### config.mk
export PLATFORM = asap7
export DESIGN_NAME = traffic_phase_sequencer
export DESIGN_NICKNAME = d
export VERILOG_FILES = /design/src/rtl/traffic_phase_sequencer_pkg.sv /design/src/rtl/traffic_phase_sequencer_sync_edge_detect.sv /design/src/rtl/traffic_phase_sequencer.sv
export SDC_FILE = /design/constraint.sdc
export NUM_CORES = 1
export LEC_CHECK = 0
export BUFFER_PORTS_ARGS = -buffer_cell BUFx2_ASAP7_75t_R
export CORE_MARGIN = 1
export CORE_UTILIZATION = 45
export CORNER = TC
export CTS_CLUSTER_SIZE = 16
export DETAILED_ROUTE_END_ITERATION = 16
export GPL_TIMING_DRIVEN = 1
export PLACE_DENSITY = 0.71
export SLEW_MARGIN = 20
export SYNTH_ARGS = -nofsm -noshare
export SYNTH_HDL_FRONTEND = slang
export SYNTH_SLANG_ARGS = --single-unit
### constraint.sdc
# times in ps, capacitances in fF
create_clock -name clock -period 484 [get_ports clock]
set_input_delay 48.4 -clock clock [delete_from_list [all_inputs] [get_ports clock]]
set_output_delay 48.4 -clock clock [all_outputs]
set_load 1 [all_outputs]
### src/rtl/traffic_phase_sequencer_pkg.sv
// Shared phase encoding, default phase durations and phase-order helper
// for traffic_phase_sequencer.
package traffic_phase_sequencer_pkg;

    typedef enum logic [1:0] {
        ALL_RED = 2'd0,
        GREEN   = 2'd1,
        YELLOW  = 2'd2,
        RED     = 2'd3
    } phase_t;

    localparam int DEF_GREEN_T     = 8;
    localparam int DEF_YELLOW_T    = 3;
    localparam int DEF_RED_T       = 6;
    localparam int DEF_MIN_GREEN_T = 2;
    localparam int DEF_CNT_W       = 4;

    // ALL_RED is only ever left once; the steady cycle is GREEN/YELLOW/RED.
    function automatic phase_t next_phase(input phase_t p);
        case (p)
            ALL_RED: next_phase = GREEN;
            GREEN:   next_phase = YELLOW;
            YELLOW:  next_phase = RED;
            default: next_phase = GREEN;
        endcase
    endfunction

endpackage

### src/rtl/traffic_phase_sequencer_sync_edge_detect.sv
// Two-flop synchroniser with a one-cycle rising-edge pulse on the synchronised level.
module sync_edge_detect
    import traffic_phase_sequencer_pkg::*;
#(
    parameter logic HIST_INIT = 1'b1
) (
    input  logic clock,
    input  logic reset_n,
    input  logic raw,
    output logic rise
);

    logic       meta;
    logic       sync;
    logic       hist;
    logic [1:0] fill;

    // History is frozen until the chain has flushed its reset zeros, so a
    // level that is already high at reset release never looks like an edge.
    always_ff @(posedge clock or negedge reset_n) begin
        if (!reset_n) begin
            meta <= 1'b0;
            sync <= 1'b0;
            hist <= HIST_INIT;
            fill <= 2'b00;
        end else begin
            meta <= raw;
            sync <= meta;
            fill <= {fill[0], 1'b1};
            if (fill[1]) hist <= sync;
        end
    end

    assign rise = sync & ~hist;

endmodule

### src/rtl/traffic_phase_sequencer.sv
// Traffic light phase sequencer: ALL_RED -> GREEN -> YELLOW -> RED -> GREEN ...
// Define PED_REQUEST_EN to let a pedestrian request cut GREEN short and gate walk.
module traffic_phase_sequencer
    import traffic_phase_sequencer_pkg::*;
#(
    parameter int GREEN_T     = DEF_GREEN_T,
    parameter int YELLOW_T    = DEF_YELLOW_T,
    parameter int RED_T       = DEF_RED_T,
    parameter int MIN_GREEN_T = DEF_MIN_GREEN_T,
    parameter int CNT_W       = DEF_CNT_W
) (
    input  logic             clock,
    input  logic             reset_n,
    input  logic             tick_in,
    input  logic             blink_in,
    input  logic             ped_req,
    output logic             light_g,
    output logic             light_y,
    output logic             light_r,
    output logic             walk,
    output logic [CNT_W-1:0] remaining,
    output logic             phase_tick
);

`ifdef PED_REQUEST_EN
    localparam bit PED_EN = 1'b1;
`else
    localparam bit PED_EN = 1'b0;
`endif

    logic tick;
    logic ped_rise;
    logic blink_meta;
    logic blink_sync;

    sync_edge_detect #(.HIST_INIT(1'b1)) u_tick_sync (
        .clock   (clock),
        .reset_n (reset_n),
        .raw     (tick_in),
        .rise    (tick)
    );

    sync_edge_detect #(.HIST_INIT(1'b1)) u_ped_sync (
        .clock   (clock),
        .reset_n (reset_n),
        .raw     (ped_req),
        .rise    (ped_rise)
    );

    always_ff @(posedge clock or negedge reset_n) begin
        if (!reset_n) begin
            blink_meta <= 1'b0;
            blink_sync <= 1'b0;
        end else begin
            blink_meta <= blink_in;
            blink_sync <= blink_meta;
        end
    end

    function automatic logic [CNT_W-1:0] phase_load(input phase_t p);
        case (p)
            GREEN:   phase_load = CNT_W'(GREEN_T - 1);
            YELLOW:  phase_load = CNT_W'(YELLOW_T - 1);
            RED:     phase_load = CNT_W'(RED_T - 1);
            default: phase_load = '0;
        endcase
    endfunction

    phase_t           state_q, state_d;
    logic [CNT_W-1:0] cnt_q, cnt_d;
    logic             req_q, req_d;
    logic             walk_q, walk_d;
    logic             pt_q, pt_d;
    logic             min_green_met;
    logic             cut;

    // Ticks spent in GREEN including the current one is GREEN_T - cnt.
    assign min_green_met = (int'(cnt_q) + MIN_GREEN_T) <= GREEN_T;
    assign cut           = PED_EN && (state_q == GREEN) && req_q && min_green_met;

    always_ff @(posedge clock or negedge reset_n) begin
        if (!reset_n) begin
            state_q <= ALL_RED;
            cnt_q   <= '0;
            req_q   <= 1'b0;
            walk_q  <= 1'b0;
            pt_q    <= 1'b0;
        end else begin
            state_q <= state_d;
            cnt_q   <= cnt_d;
            req_q   <= req_d;
            walk_q  <= walk_d;
            pt_q    <= pt_d;
        end
    end

    always_comb begin
        state_d = state_q;
        cnt_d   = cnt_q;
        req_d   = req_q;
        walk_d  = walk_q;
        pt_d    = 1'b0;
        if (tick) begin
            if ((cnt_q == '0) || cut) begin
                state_d = next_phase(state_q);
                cnt_d   = phase_load(state_d);
                pt_d    = 1'b1;
                if (state_d == RED) walk_d = PED_EN ? req_q : 1'b1;
                if (state_q == RED) req_d = 1'b0;
            end else begin
                cnt_d = cnt_q - CNT_W'(1);
            end
        end
        // A press landing on the RED-exit tick survives into the next GREEN.
        if (PED_EN && ped_rise) req_d = 1'b1;
    end

    assign light_r    = (state_q == ALL_RED) || (state_q == RED);
    assign light_g    = (state_q == GREEN);
    assign light_y    = (state_q == YELLOW) && blink_sync;
    assign walk       = (state_q == RED) && walk_q;
    assign remaining  = cnt_q;
    assign phase_tick = pt_q;

endmodule

==> impl_metrics.yaml, run 1 <==
critical_path:
  cp_max_fo: 4
  critPathMaxStageDelay_ps: 78
  cp-end-kind: "output pin"
  cp.required_ps: 436
  cp_data_arrival_time_ps: 217
  startpoint_type: "register"
  crit_type: "register to output pin"
  cpMaxStageDelayCell: "DFFASRHQNx1"
  path_cells: "INVx1 > NAND2x1 > AND2x2 > BUFx2"
  reg2reg_depth: 4
route:
  wl_m4_um: 10
  vias: 569
  drtIter0Drc: 13
  wl_m3_um: 67
  ant_nets: 0
  drt-total-wl_um: 133
  detail_route.wl_per_cell_um: 1.08
  dr.pass1.iters: 2
  drc: 0
  vias_per_cell: 4.63
  wl_m2_um: 49
die:
  die_h_um: 6.51
  initial_core_util: 0.474
  die_area_sq_um: 42.4
  fp.dieW_um: 6.51
  core-area_sq_um: 19.4
  std_cell_rows: 16
  pin_count: 14
final_layout:
  layout_common_cells: "BUFx2, TIEHIx1, DFFASRHQNx1"
  seq_area_sq_um: 5.69
  fill_cells: 117
  syn2layout_area_growth_pct: 31.6
  multi_input_area_sq_um: 2.73
  mostFrequentLayoutCell: "BUFx2"
  final_nets: 97
  drive_gt1_frac: 0.308
  diodes: 0
sta:
  fin_tns_setup_ps: 0
  tightest_slew_ps: 64.6
  rsz0062_at_grt: "no"
  slew-limit-headroom: 0.798
  hold_violations: 0
  max_freq_mhz: 3760
  maxSlewViolCount: 0
  finalCritPeriodShare: 0.549
  setup_slack_ps: 218
  setup_violations: 0
  final.setup_skew_ps: 3.28
  fin_crit_ps: 266
cts:
  cts_buffers: 3
  cts.sinks: 15
  cts_tree: "done"
  path_clk_slew_ps: 26
  htree_levels: 1
  cts_root_buffer: "BUFx2"
  insertion_delay_ps: 43
  max-clock-path-buffers: 2
  cts_resized: 0
yosys:
  syn_area_sq_um: 9.17
  synth_comb_area_leader: "simple AND/OR/NAND/NOR gates"
  netlist-cell-type-count: 19
  synth_compound_area_frac: 0.0906
  yosysWarningCount: 1
  synth_area_per_cell_sq_um: 0.158
  synth_simple_gate_area_frac: 0.188
  ys_top_cells_by_area: "DFFASRHQNx1, INVx1, NAND2x1"
  yosysSeqAreaShare: 0.620
  yosys.area_share.adder: 0
  synth_xor_area_frac: 0.0191
  synth_top_area_share: 0.620
  yosys.area.top_type: "DFFASRHQNx1"
  netlist_instances: 58
  ys_ff_latch: 15
global_route:
  globalRouteTotalUtil: 0.0456
  grt_pass1_vias: 557
  grt_pass1_wl_um: 233
  grt_max_degree: 16
  grt_overflow: 0
power_and_ir_drop:
  power.leakage_nw: 6.93
  power.density_nw_per_um2: 9720
  peakVddDrop_mv: 2.54
placement:
  io_buffers: 12
  dp.final_hpwl_um: 108
  gp_congestion: 0.499
  place_ws_ps: 261
outcome:
  status: "complete, no violations"
worst_hold_path:
  hp-class: "primary input to asynchronous set/reset pin"
flow_run:
  maxCapViolations: 0
==> cell usage after synthesis (all sizes together) <==
| cell type | n |
|---|---|
| OA21 | 3 |
| DFFASRHQN | 15 |
| OR2 | 2 |
| NOR2 | 3 |
| XNOR2 | 1 |
| OR3 | 2 |
| OR4 | 2 |
| AND3 | 2 |
| AO21 | 2 |
| AND5 | 1 |
| OAI21 | 3 |
| AND2 | 1 |
| INV | 15 |
| NAND3 | 1 |
| TIEHI | 1 |
| NAND2 | 4 |
==> registers in the layout (all words and copies together) (netlist names) <==
signal and cells:
u_tick_sync.hist 1, u_tick_sync.fill 2, u_tick_sync.meta 1, remaining 4, walk_q 1, blink_sync 1, u_tick_sync.sync 1, phase_tick 1
state_q 2, blink_meta 1
==> per-layer routing <==
| layer | part of all wire | vias up | GRT usage |
|---|---|---|---|
| M6 | 0 | 0 | 0 |
| M2 | 0.37 | 310 | 0.0825 |
| M5 | 0.053 | 0 | 0.0277 |
| M1 | - | 225 | - |
| M7 | 0 | - | 0 |
| M4 | 0.075 | 10 | 0.0280 |
| M3 | 0.50 | 24 | 0.0881 |
==> area by class of cell <==
class,instances,share of cell area
well taps,32,0.0773
multi-input cells,27,0.226
flip-flops and latches,15,0.471
tie cells,16,0.0580
repair buffers,14,0.0845
inverters,15,0.0592
clock buffers,4,0.0242
==> worst max-delay path: cells and delay by family, from the launching register on <==
kind	cells	cell delay, ps
buf+inv	2	42
simple gates	2	54
flops	1	78
==> logic make-up (layout without fill, tap and decap cells) <==
logic type,after synthesis,in the layout
other,1,16
AND/OR/NAND/NOR,18,18
buffers and inverters,15,33
AO/OA/AOI/OAI,8,8
flip-flops,15,15
XOR/XNOR,1,1
==> path summary, 6_finish.rpt <==
kind | startpoint | end | slack (ps)
worst max-delay path | state_q[1] | light_r | 218
worst min-delay path | reset_n | remaining[0] | 5
worst min register to register | u_tick_sync.fill[0] | u_tick_sync.fill[1] | 47
min in group clock | tick_in | u_tick_sync.meta | 20
max in group asynchronous | reset_n | u_tick_sync.hist | 439
worst max register to register | remaining[1] | state_q[1] | 265
==> power breakdown <==
| part | internal (mW) | total (mW) | leakage [nW] | switching, mW |
|---|---|---|---|---|
| clock network | 0.00840 | 0.0195 | 0.273 | 0.0111 |
| registers | 0.0428 | 0.0540 | 2.59 | 0.0112 |
| logic | 0.0221 | 0.0438 | 4.07 | 0.0217 |
| total | 0.0733 | 0.117 | 6.93 | 0.0440 |
==> per-stage QoR <==
step | cells | area (sq um) | util | power, mW | hold slack, ps
after floorplan | 73 | 9.83 | - | 0.0850 | 21.7
after global placement | 117 | 11.6 | 0.601 | 0.0981 | 46.7
after detailed placement | 117 | 11.6 | 0.601 | 0.0989 | 48.8
after CTS | 121 | 11.9 | 0.616 | 0.118 | 2.33
after global routing | 123 | 12.1 | 0.623 | 0.122 | 4.79
final | 123 | 12.1 | 0.623 | 0.117 | 4.98
==> repair_timing <==
action                                 in CTS  in global routing
hold buffers                                0                  2
setup buffers                               0                  0
endpoints found under the hold margin       0                  2
Note: power is estimated with default switching activity, not from simulation.
==> run 2: changes to the inputs <==
Settings changed: PLACE_DENSITY 0.71 to 0.74.
Clock period 484 ps to 230 ps, I/O delays scaled along.
==> run 2 against run 1 <==
  * Power increased by 130%
  * Die area did not move
  * Non-clock buffer count increased by 12
  * Clock-buffer cell count is the same
  * Final cell count is 9.8% higher
  * Sequential power grew 96%
  * Setup slack got worse by 210 ps
  * Critical path type unchanged
  * Critical endpoint unchanged
  * Largest power group is now combinational cells
==> impl_metrics.yaml, run 2 (same netlist as run 1, synthesis figures left out) <==
final_layout:
  final_util: 0.675
  layout_common_cells: "BUFx2, TIEHIx1, DFFASRHQNx1"
  diodes: 0
  largest_reg_flops: 4
  final_nets: 109
  syn2layout_area_growth_pct: 42.4
  mostFrequentLayoutCell: "BUFx2"
  drive_gt1_frac: 0.388
die:
  pin_count: 14
  core-area_sq_um: 19.4
  die_h_um: 6.51
  fp.dieW_um: 6.51
  std_cell_rows: 16
  die_area_sq_um: 42.4
  initial_core_util: 0.474
outcome:
  status: "complete, no violations"
worst_hold_path:
  hp-class: "primary input to register"
  whs_path_depth: 3
  hold_end: "blink_meta"
  hp-start: "blink_in"
cts:
  cts.sinks: 15
  cts_buffers: 3
  cts_root_buffer: "BUFx2"
  insertion_delay_ps: 42
  cts_tree: "done"
  max-clock-path-buffers: 2
  path_clk_slew_ps: 27
  htree_levels: 1
critical_path:
  startpoint_type: "register"
  crit_type: "register to output pin"
  path_cells: "INVx1 > NAND2x1 > AND2x2 > BUFx3"
  cp_data_arrival_time_ps: 202
  reg2reg_depth: 4
  crit_family: "flip-flops"
  cp.required_ps: 207
  worst-path-buf-inv: 2
  cp_max_fo: 5
  critPathMaxStageDelay_ps: 79
  cp-end-kind: "output pin"
  reg2reg_slack_ps: 20
  cpMaxStageDelayCell: "DFFASRHQNx1"
  r2r-end: "state_q[1]"
  timing.rr.start: "remaining[2]"
sta:
  max_freq_mhz: 4440
  fin_crit_ps: 225
  finalCritPeriodShare: 0.980
  slew-limit-headroom: 0.808
  rsz0062_at_grt: "yes"
  hold_ws_ps: 11.2
  setup_violations: 0
  tightest_slew_ps: 61.3
  hold_violations: 0
  final.setup_skew_ps: 3.32
  maxSlewViolCount: 0
route:
  drtIter0Drc: 7
  vias_per_cell: 4.60
  vias: 621
  drt-total-wl_um: 148
  detail_route.wl_per_cell_um: 1.10
  ant_nets: 0
  drc: 0
  dr.pass1.iters: 2
placement:
  dp.final_hpwl_um: 103
  io_buffers: 12
  gp_congestion: 0.470
power_and_ir_drop:
  peakVddDrop_mv: 5.82
  power.density_nw_per_um2: 20900
  power.leakage_nw: 8.15
global_route:
  grt_pass1_wl_um: 254
  globalRouteTotalUtil: 0.0483
  grt_overflow: 0
  grt_max_degree: 15
  grt_pass1_vias: 602
flow_run:
  maxCapViolations: 0
## run 2: changes by cell type in the layout (fill, tap and decap cells not counted), sizes merged
cell / change
BUF: +12
## run 2: repair_timing
action | in CTS | in global routing
pin swaps | 0 | 1
endpoints found under the hold margin | 17 | 0
setup endpoints to repair | 2 | 2
setup buffers | 3 | 1
hold buffers | 8 | 0
gates cloned | 0 | 0
gates resized for setup | 0 | 2
## run 2: worst max path at each step
stage,startpoint,end,slack (ps),cells after the start
floorplan,remaining[1],state_q[1],16,4
global placement,remaining[2],state_q[1],20,4
detailed placement,remaining[2],state_q[1],19,4
CTS,state_q[0],light_r,4,4
global route,state_q[0],light_r,-6,4
finish,state_q[0],light_r,5,4
## run 2: worst reg2reg max path: stages, from the launching register on
cell and delay (ps):
DFFASRHQNx1 73, NAND3x1 18, OR4x2 59, NOR2x1 20
XNOR2x1 24
## run 2: cell type report
class | instances | area, sq um
inverter | 15 | 0.714
multi-input combinational | 27 | 2.73
tap | 32 | 0.933
clock buffer | 4 | 0.292
tie | 16 | 0.700
fill | 105 | 6.30
timing repair buffer | 26 | 2.01
sequential | 15 | 5.69
## run 2: routing by layer
metal	vias up	share of wire	GRT usage	routed length, um
M6	0	0	0	0
M7	-	0	0	0
M5	0	0.027	0.0205	4
M1	251	-	-	-
M2	330	0.34	0.0967	51
M4	7	0.095	0.0260	14
M3	33	0.52	0.0950	77
## run 2: metrics by stage
stage | cells | TNS, ps | area [sq um] | power (mW) | worst slack (ps)
final | 135 | 0 | 13.1 | 0.273 | 4.69
after CTS | 134 | 0 | 12.9 | 0.265 | 3.84
after global placement | 119 | 0 | 11.8 | 0.211 | 19.9
after detailed placement | 119 | 0 | 11.8 | 0.212 | 18.8
after floorplan | 73 | 0 | 9.83 | 0.179 | 15.7
after global routing | 135 | -7.95 | 13.1 | 0.284 | -5.60
## run 2: where the power goes
part	internal, mW	switching (mW)
Clock	0.0177	0.0236
Sequential	0.0900	0.0162
Combinational	0.0660	0.0590
Total	0.174	0.0989
==> run 3: changes to the inputs <==
Settings changed: PLACE_DENSITY 0.74 to 0.71.
Clock period 230 ps to 235 ps, I/O delays scaled along.
==> run 3 against run 2 <==
  * Register-to-register slack gained 7 ps
  * Non-clock buffer count unchanged
  * Worst hold slack got worse by 0.15 ps
  * Critical path type unchanged
  * Largest cell class unchanged
  * Largest power group unchanged
  * Highest routed layer unchanged
==> impl_metrics.yaml, run 3 (same netlist as run 1, synthesis figures left out) <==
critical_path:
  cp_data_arrival_time_ps: 203
  cp-end-kind: "output pin"
  crit_family: "flip-flops"
  startpoint_type: "register"
  r2r-end: "state_q[1]"
  reg2reg_depth: 4
  cp.required_ps: 212
  path_cells: "INVx2 > NAND2x2 > AND2x2 > BUFx2"
  cp.depth: 4
  critPathMaxStageDelay_ps: 80
  reg2reg_slack_ps: 27
  startpoint: "state_q[1]"
  cpMaxStageDelayCell: "DFFASRHQNx1"
  cp_max_fo: 4
  crit_type: "register to output pin"
  worst-path-buf-inv: 2
  timing.rr.start: "remaining[1]"
power_and_ir_drop:
  peakVddDrop_mv: 6.36
  power.leakage_nw: 8.17
  power.density_nw_per_um2: 20300
placement:
  dp.cells: 119
  gp_congestion: 0.500
  io_buffers: 12
  place_ws_ps: 25.7
  dp.final_hpwl_um: 108
final_layout:
  syn2layout_area_growth_pct: 42.9
  diodes: 0
  largest_reg_flops: 4
  layout_common_cells: "BUFx2, TIEHIx1, DFFASRHQNx1"
  drive_gt1_frac: 0.408
  mostFrequentLayoutCell: "BUFx2"
  fin_cells: 135
  final_nets: 109
die:
  die_h_um: 6.51
  die_area_sq_um: 42.4
  core-area_sq_um: 19.4
  fp.dieW_um: 6.51
  initial_core_util: 0.474
  pin_count: 14
  std_cell_rows: 16
cts:
  cts_buffers: 3
  cts_tree: "done"
  max-clock-path-buffers: 2
  path_clk_slew_ps: 26
  insertion_delay_ps: 43
  cts.sinks: 15
  cts_root_buffer: "BUFx2"
  htree_levels: 1
sta:
  final.setup_skew_ps: 3.09
  finalCritPeriodShare: 0.963
  setup_slack_ps: 8.75
  rsz0062_at_grt: "no"
  maxSlewViolCount: 0
  setup_violations: 0
  hold_violations: 0
  fin_crit_ps: 226
  hold_ws_ps: 11.1
  slew-limit-headroom: 0.816
  fin_tns_setup_ps: 0
  tightest_slew_ps: 58.7
  max_freq_mhz: 4420
route:
  ant_nets: 0
  wl_m3_um: 71
  drc: 0
  vias_per_cell: 4.73
  vias: 638
  wl_m2_um: 45
  drt-total-wl_um: 139
  detail_route.wl_per_cell_um: 1.03
  drtIter0Drc: 1
  wl_m4_um: 14
  dr.pass1.iters: 2
outcome:
  status: "complete, no violations"
worst_hold_path:
  hp-class: "primary input to asynchronous set/reset pin"
global_route:
  grt_pass1_vias: 625
  globalRouteTotalUtil: 0.0472
  grt_overflow: 0
  grt_pass1_wl_um: 246
  grt_max_degree: 15
flow_run:
  maxCapViolations: 0
==> run 3: changes by cell type in the layout (fill, tap and decap cells not counted) <==
| cell | delta |
|---|---|
| BUFx2 | +2 |
| BUFx3 | -2 |
| INVx1 | -1 |
| INVx2 | +1 |
| NAND2x1 | -1 |
| NAND2x2 | +1 |
==> run 3: layout make-up <==
type                       instances  area (sq um)
tap                               32         0.933
fill                             111          6.25
multi-input combinational         27          2.78
tie                               16         0.700
timing repair buffer              26          1.98
clock buffer                       4         0.292
sequential                        15          5.69
inverter                          15         0.729
==> run 3: worst max path at each step <==
stage	endpoint	slack, ps
after global routing	light_r	2
after detailed placement	state_q[1]	26
after CTS	light_r	0.2
after global placement	state_q[1]	26
final	light_r	9
after floorplan	state_q[1]	21
==> run 3: timing repair <==
| action | CTS | global route |
|---|---|---|
| cloned | 0 | 0 |
| endpoints found under the setup margin | 1 | 1 |
| hold buffers | 8 | 0 |
| setup buffers | 2 | 2 |
| gates resized for setup | 1 | 1 |
| endpoints found under the hold margin | 17 | 0 |
==> run 3: metal layers <==
layer | up-vias | track usage | part of all wire
M1 | 249 | - | -
M2 | 350 | 0.0862 | 0.32
M3 | 30 | 0.0957 | 0.51
M4 | 9 | 0.0220 | 0.10
M5 | 0 | 0.0287 | 0.058
M6 | 0 | 0 | 0
M7 | - | 0 | 0
==> run 3: tightest hold or removal path, cell delays in order <==
cell   delay [ps]
BUFx2          13
BUFx2          15
BUFx2          15
BUFx2          18
==> run 3: power breakdown <==
| part | internal [mW] | switching (mW) |
|---|---|---|
| Sequential | 0.0881 | 0.0186 |
| Clock | 0.0173 | 0.0230 |
| Combinational | 0.0623 | 0.0562 |
| Total | 0.168 | 0.0978 |
==> run 3: metrics by stage <==
step,utilization,power (mW),area [sq um]
after floorplan,-,0.175,9.83
after global placement,0.610,0.206,11.8
after detailed placement,0.610,0.207,11.8
after CTS,0.665,0.257,12.9
after global routing,0.677,0.276,13.1
final,0.677,0.266,13.1
